[src/rtl/wisc_pkg.sv]
// Shared definitions for the WISC core front end: fetch state encoding and opcodes.
package wisc_pkg;

    typedef enum logic [2:0] {
        ST_START,
        ST_FETCH,
        ST_HOLD,
        ST_SQUASH,
        ST_HALTED
    } fetch_state_e;

    localparam logic [4:0] OP_HALT = 5'b00000;
    localparam logic [4:0] OP_NOP  = 5'b00001;

endpackage

[src/rtl/fetch_stage_dff.sv]
// Plain D register with asynchronous active-low reset to a parameterised value.
module fetch_stage_dff #(
    parameter int unsigned   W       = 1,
    parameter logic [W-1:0]  RST_VAL = '0
) (
    input  logic         clk,
    input  logic         rst_n,
    input  logic [W-1:0] d,
    output logic [W-1:0] q
);

    always_ff @(posedge clk or negedge rst_n) begin
        if (!rst_n) q <= RST_VAL;
        else        q <= d;
    end

endmodule

[src/rtl/fetch_stage.sv]
// WISC instruction-fetch stage: owns the PC, drives a variable-latency handshaked
// instruction memory and hands {instr, pc, pc+2} to decode through a one-entry buffer.
module fetch_stage
    import wisc_pkg::*;
#(
    parameter int unsigned       ADDR_W   = 16,
    parameter int unsigned       INSTR_W  = 16,
    parameter logic [ADDR_W-1:0] RESET_PC = '0
) (
    input  logic               clk,
    input  logic               rst_n,
    output logic               imem_req,
    output logic [ADDR_W-1:0]  imem_addr,
    input  logic               imem_rdy,
    input  logic [INSTR_W-1:0] imem_rdata,
    input  logic               redirect,
    input  logic [ADDR_W-1:0]  redirect_pc,
    output logic               ifid_valid,
    input  logic               ifid_ready,
    output logic [INSTR_W-1:0] ifid_instr,
    output logic [ADDR_W-1:0]  ifid_pc,
    output logic [ADDR_W-1:0]  ifid_pc2,
    output logic               halted,
    output logic               err
);

    localparam logic [ADDR_W-1:0] PC_STEP   = ADDR_W'(2);
    localparam logic [ADDR_W-1:0] RESET_PC2 = RESET_PC + PC_STEP;

    fetch_state_e       state_q, state_d;
    logic               imem_req_q, halted_q, err_q, err_d;
    logic [ADDR_W-1:0]  pc_q, pc_d, req_addr_q, req_addr_d;
    logic               vld_q, vld_d;
    logic [INSTR_W-1:0] instr_q, instr_d;
    logic [ADDR_W-1:0]  bpc_q, bpc_d, bpc2_q, bpc2_d;
    logic [ADDR_W-1:0]  pc_plus2;
    logic               buf_is_halt;

    assign pc_plus2    = pc_q + PC_STEP;
    assign buf_is_halt = (instr_q[INSTR_W-1 -: 5] == OP_HALT);
    assign err_d       = (imem_rdy && !imem_req_q) || (redirect && redirect_pc[0]);

    always_comb begin
        state_d    = state_q;
        pc_d       = pc_q;
        req_addr_d = req_addr_q;
        vld_d      = vld_q;
        instr_d    = instr_q;
        bpc_d      = bpc_q;
        bpc2_d     = bpc2_q;
        if (redirect) begin
            pc_d  = redirect_pc;
            vld_d = 1'b0;
            // An in-flight request must still be completed; only its data is discarded.
            if ((state_q == ST_FETCH || state_q == ST_SQUASH) && !imem_rdy) begin
                state_d = ST_SQUASH;
            end else begin
                state_d    = ST_FETCH;
                req_addr_d = redirect_pc;
            end
        end else begin
            case (state_q)
                ST_START: begin
                    state_d    = ST_FETCH;
                    req_addr_d = pc_q;
                end
                // FETCH is only entered with an empty buffer, so a fetched HALT always parks in HOLD.
                ST_FETCH: begin
                    if (imem_rdy) begin
                        vld_d   = 1'b1;
                        instr_d = imem_rdata;
                        bpc_d   = req_addr_q;
                        bpc2_d  = pc_plus2;
                        pc_d    = pc_plus2;
                        state_d = ST_HOLD;
                    end
                end
                ST_HOLD: begin
                    if (ifid_ready) begin
                        vld_d = 1'b0;
                        if (buf_is_halt) begin
                            state_d = ST_HALTED;
                        end else begin
                            state_d    = ST_FETCH;
                            req_addr_d = pc_q;
                        end
                    end
                end
                ST_SQUASH: begin
                    if (imem_rdy) begin
                        state_d    = ST_FETCH;
                        req_addr_d = pc_q;
                    end
                end
                ST_HALTED: state_d = ST_HALTED;
                default:   state_d = ST_START;
            endcase
        end
    end

    always_ff @(posedge clk or negedge rst_n) begin
        if (!rst_n) begin
            state_q    <= ST_START;
            imem_req_q <= 1'b0;
            halted_q   <= 1'b0;
            err_q      <= 1'b0;
        end else begin
            state_q    <= state_d;
            imem_req_q <= (state_d == ST_FETCH) || (state_d == ST_SQUASH);
            halted_q   <= (state_d == ST_HALTED);
            err_q      <= err_d;
        end
    end

    fetch_stage_dff #(.W(ADDR_W),  .RST_VAL(RESET_PC))  u_pc       (.clk(clk), .rst_n(rst_n), .d(pc_d),       .q(pc_q));
    fetch_stage_dff #(.W(ADDR_W),  .RST_VAL('0))        u_req_addr (.clk(clk), .rst_n(rst_n), .d(req_addr_d), .q(req_addr_q));
    fetch_stage_dff #(.W(1),       .RST_VAL(1'b0))      u_buf_vld  (.clk(clk), .rst_n(rst_n), .d(vld_d),      .q(vld_q));
    fetch_stage_dff #(.W(INSTR_W), .RST_VAL('0))        u_buf_ins  (.clk(clk), .rst_n(rst_n), .d(instr_d),    .q(instr_q));
    fetch_stage_dff #(.W(ADDR_W),  .RST_VAL(RESET_PC))  u_buf_pc   (.clk(clk), .rst_n(rst_n), .d(bpc_d),      .q(bpc_q));
    fetch_stage_dff #(.W(ADDR_W),  .RST_VAL(RESET_PC2)) u_buf_pc2  (.clk(clk), .rst_n(rst_n), .d(bpc2_d),     .q(bpc2_q));

    assign imem_req   = imem_req_q;
    assign imem_addr  = req_addr_q;
    assign ifid_valid = vld_q;
    assign ifid_instr = instr_q;
    assign ifid_pc    = bpc_q;
    assign ifid_pc2   = bpc2_q;
    assign halted     = halted_q;
    assign err        = err_q;

endmodule

[config.mk]
export PLATFORM = ihp-sg13g2
export DESIGN_NAME = fetch_stage
export DESIGN_NICKNAME = d
export VERILOG_FILES = /design/src/rtl/wisc_pkg.sv /design/src/rtl/fetch_stage_dff.sv /design/src/rtl/fetch_stage.sv
export SDC_FILE = /design/constraint.sdc
export NUM_CORES = 1
export LEC_CHECK = 0
export ABC_AREA = 1
export BUFFER_PORTS_ARGS = -buffer_cell sg13g2_buf_2
export CAP_MARGIN = 5
export CORE_ASPECT_RATIO = 1.2
export CORE_MARGIN = 20
export CORE_UTILIZATION = 55
export CTS_CLUSTER_SIZE = 7
export DETAILED_ROUTE_END_ITERATION = 10
export PLACE_DENSITY_LB_ADDON = 0.2
export SYNTH_ARGS = -nofsm -noshare
export SYNTH_HDL_FRONTEND = slang
export SYNTH_SLANG_ARGS = --single-unit
[constraint.sdc]
create_clock -name clk -period 2.9 [get_ports clk]
set_input_delay 0.58 -clock clk [delete_from_list [all_inputs] [get_ports clk]]
set_output_delay 0.58 -clock clk [all_outputs]
set_load 0.01 [all_outputs]
==> flow_summary.yaml, run 1 <==
run_status:
  status: "complete, but fails checks"
  violations: "fanout limit"
yosys:
  yosys_warnings: 1
  synthFlopType: "dfrbpq_1"
  avgSynthCellArea_um2: 17.3
  ys_types: 20
  syn_nets: 427
  synth_area_leaders: "dfrbpq_1 62%, o21ai_1 7.1%, nand2_1 7.0%"
  synth.top_cell.area_share_pct: 61.8
  syn_inst: 390
  yosysMostFrequentCell: "dfrbpq_1"
  yosysSeqAreaShare_pct: 61.8
  synthesis.area_mm2: 0.00674
  synth.top_cells.by_count: "85 x dfrbpq_1, 65 x nand2_1, 58 x inv_1"
  yosysTopAreaCell: "dfrbpq_1"
  synth-seq-cells: 85
cells_and_area:
  drive_gt1_share_pct: 23.8
  fillCellCount: 578
  num_antenna_cells: 0
  seq_area_mm2: 0.00416
  finalNetCount: 566
  postLayoutCoreUtil_pct: 69.7
  post-route-cell-area_mm2: 0.00824
  multi_input_area_mm2: 0.00212
  syn2layout_area_growth_pct: 22.2
detailed_routing:
  drt_iter0_markers: 147
  vias_per_cell: 5.51
  wire_per_inst_um: 24.6
  drcViolationCount: 0
  routed_wl_um: 13300
  vias: 2963
  final_antenna_net_count: 0
  first_pass_iters: 4
cts:
  clk_latency_ns: 0.33
  root_buffer: "buf_4"
  post-cts-setup-buffers: 0
  htreeDepth: 4
  cts_resized: 0
  tritoncts: "done"
  cts_hold_buf: 0
  clk_pin_slew_worst_paths_ns: 0.04
  clkSinkCount: 85
  numCtsBuffers: 17
  cts_buffer_depth: 2
placement:
  dp_hpwl_um: 10500
  place_congestion: 0.497
  port_buffers: 104
  dpl-instance-area_mm2: 0.00779
power_and_ir_drop:
  p_leak_nw: 271
  p_switching_mw: 0.771
  pwr-share-clk_pct: 20.6
  irDropWorstVdd_uv: 3070
  p_per_area_mw_per_mm2: 428
  intPower_mw: 2.75
  total_power_mw: 3.53
  power_frac_comb_pct: 18.8
  switching_share_pct: 21.9
  p_seq_share_pct: 60.6
timing:
  fin_setup_tns_ns: 0
  setup_viol: 0
  fin_crit_ns: 1.81
  fin_crit_sh_pct: 62.3
  fmax_mhz: 554
  drv_slew: 0
  drv_fanout: 1
  rsz0062_at_grt: "no"
  fin_hold_ws_ns: 0.296
  finalHoldViolations: 0
  tightest_slew_ns: 0.299
  slew_headroom_pct: 88.1
  fin_skew_ns: 0.00506
critical_path:
  path_delay_family: "buffers and inverters"
  endpoint_kind: "register"
  crit_path_max_incr_delay_ns: 0.22
  critPathMostFrequentCell: "buf_1"
  start_kind: "register"
  worstSetupPathType: "register to register"
  crit_slowest_cell: "dfrbpq_1"
  crit_buf_inv: 5
  worst_ep_required_time_ns: 3.11
  crit_arrival_ns: 2.01
  path_cells: "inv_1 -> nor3_1 -> nand2_1 -> nor2_1 -> buf_1 -> buf_1 -> buf_1 -> buf_1 -> nor2_1 -> a21oi_1"
  path_max_fanout: 8
die:
  n_tap_cell: 0
  io_pins: 105
  fp.dieW_um: 141
  die_area_mm2: 0.0228
  coreArea_mm2: 0.0118
  start_util_pct: 57.1
  die_height_um: 161
  fp-row-count: 31
global_routing:
  track_usage_pct: 8.19
  antenna_found_initial: 0
  metal2_usage_pct: 21.5
  metal3_usage_pct: 12.3
  busiest_layer: "Metal2"
  grt_overflow: 0
  first_global_vias: 3160
  grt_pass1_wl_um: 20600
  grt_max_degree: 17
  grt.metal4_usage_pct: 0
min_path:
  holdCritPathClass: "register to register"
run:
  maxCapViolations: 0
## cell usage in the layout (no fill, tap or decap)
cell type,Yosys,final
a21oi_1,26,26
a22oi_1,3,3
and2_1,2,2
buf_1,16,33
buf_2,0,104
buf_4,0,1
buf_8,1,16
dfrbpq_1,85,85
inv_1,58,69
mux2_1,16,16
nand2_1,65,65
nand2_2,3,3
nand2b_1,2,2
nand3_1,24,24
nand3b_1,4,4
nand4_1,1,1
nor2_1,23,23
nor2_2,1,1
nor2b_1,1,1
nor3_1,3,3
nor3_2,3,3
o21ai_1,53,53
## flip-flops by register name, summed over array words and instances, names as in the netlist
register,flops
u_buf_vld.q,1
err,1
u_req_addr.q,16
halted,1
u_pc.q,16
state_q,2
u_buf_pc2.q,16
u_buf_ins.q,16
u_buf_pc.q,16
## final timing paths
check	startpoint	to	slack, ns	cells after the start
min	u_buf_pc2.q[1]	u_buf_pc2.q[1]	0.30	2
max reg2reg	state_q[0]	u_buf_pc.q[8]	1.09	10
max	state_q[0]	u_buf_pc.q[8]	1.09	10
min reg2reg	u_buf_pc2.q[1]	u_buf_pc2.q[1]	0.30	2
max in group asynchronous	rst_n	u_req_addr.q[2]	1.67	4
min in group asynchronous	rst_n	u_pc.q[6]	0.47	1
## tightest hold or removal path, delay by kind of cell (launching register included)
kind / cells / cell delay [ns]
buffers and inverters: 1 / 0.04
DFF: 1 / 0.17
AOI/OAI and AO/OA: 1 / 0.05
## layout make-up
cell class | instances | share of cell area, %
Timing Repair Buffer | 137 | 14.4
Sequential cell | 85 | 50.6
Inverter | 58 | 3.83
Clock buffer | 17 | 4.76
Multi-Input combinational cell | 230 | 25.8
Clock inverter | 11 | 0.727
## power groups by stage
stage	Clock [mW]	Combinational (mW)	Sequential (mW)
finish	0.726	0.663	2.14
global route	0.780	0.743	2.16
CTS	0.741	0.681	2.14
detailed placement	0	0.674	2.15
global placement	0	0.662	2.14
floorplan	0	0.260	2.20
## through the flow
stage	setup WS, ns	cells
2_1_floorplan	1.44	390
3_3_place_gp	1.04	510
3_5_place_dp	0.978	510
4_1_cts	1.12	538
5_1_grt	0.871	538
6_report	1.09	538
## cells by family after synthesis
logic type | after synthesis | synth area share (%)
mux | 16 | 4.31
buf+inv | 75 | 6.75
compound gates | 82 | 11.1
simple gates | 132 | 16.1
flops | 85 | 61.8
## layer usage
layer   vias up  wire length [um]
Metal1     1619                 -
Metal5        -                19
Metal2     1316              7300
Metal3       26              5800
Metal4        2               139
Note: power is estimated with default switching activity, not from simulation.
==> run 2: changes to the inputs <==
CORE_UTILIZATION = 53   (was 55)
clock period = 1.85 ns   (was 2.9 ns; I/O delays follow)
==> run 2 against run 1 <==
  * The flow still finishes with violations (fanout limit)
  * Clock skew is 0.0011 ns lower
  * Utilization is 0.81 points lower
  * Global-route usage decreased by 0.45 points
  * Sequential power up 57%
  * Combinational power increased by 57%
  * Critical endpoint is now u_buf_pc2.q[15]
  * Via count up 1.5%
  * Fmax increased by 15%
  * Worst hold slack got worse by 0.090 ns
  * Wire length shrank 2.4%
  * Highest routed layer is now Metal4
  * Final cell count rose by 1.5%
  * Non-clock buffer count rose by 8
==> flow_summary.yaml, run 2 (synthesis results as in run 1) <==
run_status:
  status: "complete, but fails checks"
  violations: "fanout limit"
critical_path:
  crit_arrival_ns: 1.79
  crit_slowest_cell: "nand4_1"
  crit_path_max_incr_delay_ns: 0.26
  r2r_slack_ns: 0.27
  worstSetupPathType: "register to register"
  path_cells: "nand2_2 -> nor3_2 -> nand4_1 -> nor3_2 -> nand3_1 -> nor3_2 -> nand2_2 -> nand2_2 -> nand3_1 -> nand2_1"
  worst_ep_required_time_ns: 2.07
  path_max_fanout: 5
  endpoint_kind: "register"
  start_kind: "register"
timing:
  finalHoldViolations: 0
  setup_viol: 0
  slew_headroom_pct: 88.6
  drv_fanout: 1
  rsz0062_at_grt: "no"
  fin_crit_sh_pct: 85.2
  fin_setup_tns_ns: 0
  drv_slew: 0
  fin_skew_ns: 0.00397
  tightest_slew_ns: 0.287
  fin_crit_ns: 1.58
  fmax_mhz: 634
  fin_hold_ws_ns: 0.206
cells_and_area:
  mostFrequentLayoutCells: "105 x buf_2, 85 x dfrbpq_1, 69 x inv_1"
  drive_gt1_share_pct: 23.6
  syn2layout_area_growth_pct: 23.1
  num_antenna_cells: 0
  finalNetCount: 574
  post-route-cell-area_mm2: 0.00830
  final_common_cell: "buf_2"
  fin_cells: 546
cts:
  cts_resized: 0
  cts_hold_buf: 0
  root_buffer: "buf_4"
  numCtsBuffers: 17
  clkSinkCount: 85
  htreeDepth: 4
  clk_pin_slew_worst_paths_ns: 0.04
  tritoncts: "done"
  post-cts-setup-buffers: 0
  clk_latency_ns: 0.33
  cts_buffer_depth: 2
die:
  n_tap_cell: 0
  io_pins: 105
  fp.dieW_um: 143
  die_area_mm2: 0.0234
  start_util_pct: 56.0
  coreArea_mm2: 0.0120
  die_height_um: 164
  fp-row-count: 31
global_routing:
  antenna_found_initial: 0
  grt_max_degree: 17
  grt_overflow: 0
  grt_pass1_wl_um: 20000
  track_usage_pct: 7.74
  first_global_vias: 3169
detailed_routing:
  first_pass_iters: 4
  routed_wl_um: 12900
  vias: 3007
  final_antenna_net_count: 0
  drcViolationCount: 0
  drt_iter0_markers: 133
  vias_per_cell: 5.51
  wire_per_inst_um: 23.7
placement:
  dp_hpwl_um: 10400
  dp_cells: 518
  port_buffers: 104
  place_congestion: 0.501
  dpl-instance-area_mm2: 0.00785
power_and_ir_drop:
  p_per_area_mw_per_mm2: 666
  power_frac_comb_pct: 18.8
  p_switching_mw: 1.21
  total_power_mw: 5.53
  p_seq_share_pct: 60.5
  p_leak_nw: 283
  switching_share_pct: 21.8
  intPower_mw: 4.32
  irDropWorstVdd_uv: 7080
  pwr-share-clk_pct: 20.7
run:
  maxCapViolations: 0
min_path:
  holdCritPathClass: "primary input to register"
-- run 2: final cells by class --
cell class,instances,area (um^2)
Sequential cell,85,4160
Fill cell,589,3740
Multi-Input combinational cell,230,2120
Timing Repair Buffer,145,1240
Clock buffer,17,392
Inverter,58,316
Clock inverter,11,59.9
-- run 2: power groups by stage --
| stage | sequential (mW) | clock [mW] | combinational (mW) |
|---|---|---|---|
| floorplan | 3.44 | 0 | 0.408 |
| global placement | 3.36 | 0 | 1.05 |
| detailed placement | 3.37 | 0 | 1.07 |
| CTS | 3.35 | 1.16 | 1.07 |
| global route | 3.39 | 1.23 | 1.17 |
| finish | 3.35 | 1.14 | 1.04 |
-- run 2: path summary, 6_finish.rpt --
kind                        startpoint               to  cells after the start
setup / recovery             u_pc.q[1]  u_buf_pc2.q[15]                     10
hold / removal                redirect           halted                      2
setup reg to reg             u_pc.q[1]  u_buf_pc2.q[15]                     10
hold reg to reg            u_buf_vld.q      u_buf_vld.q                      2
max in group asynchronous        rst_n   u_buf_ins.q[3]                      3
min in group asynchronous        rst_n   u_buf_pc2.q[5]                      1
-- run 2: critical path, delay by kind of cell, from the launching register on --
family | cells | cell delay [ns]
AND/OR/NAND/NOR | 10 | 1.25
flip-flops | 1 | 0.21
-- run 2: metal layers --
layer | track usage, % | share of wire, % | vias up | wire (um)
Metal1 | - | - | 1632 | -
Metal2 | 19.4 | 52 | 1336 | 6760
Metal3 | 12.4 | 46 | 39 | 5950
Metal4 | 0 | 1.8 | 0 | 238
Metal5 | 0 | 0 | - | 0
-- run 2: stage by stage --
step / util (%) / worst slack (ns)
floorplan: - / 0.460
global placement: 65.2 / 0.347
detailed placement: 65.2 / 0.292
CTS: 68.9 / 0.292
global route: 68.9 / 0.148
finish: 68.9 / 0.273
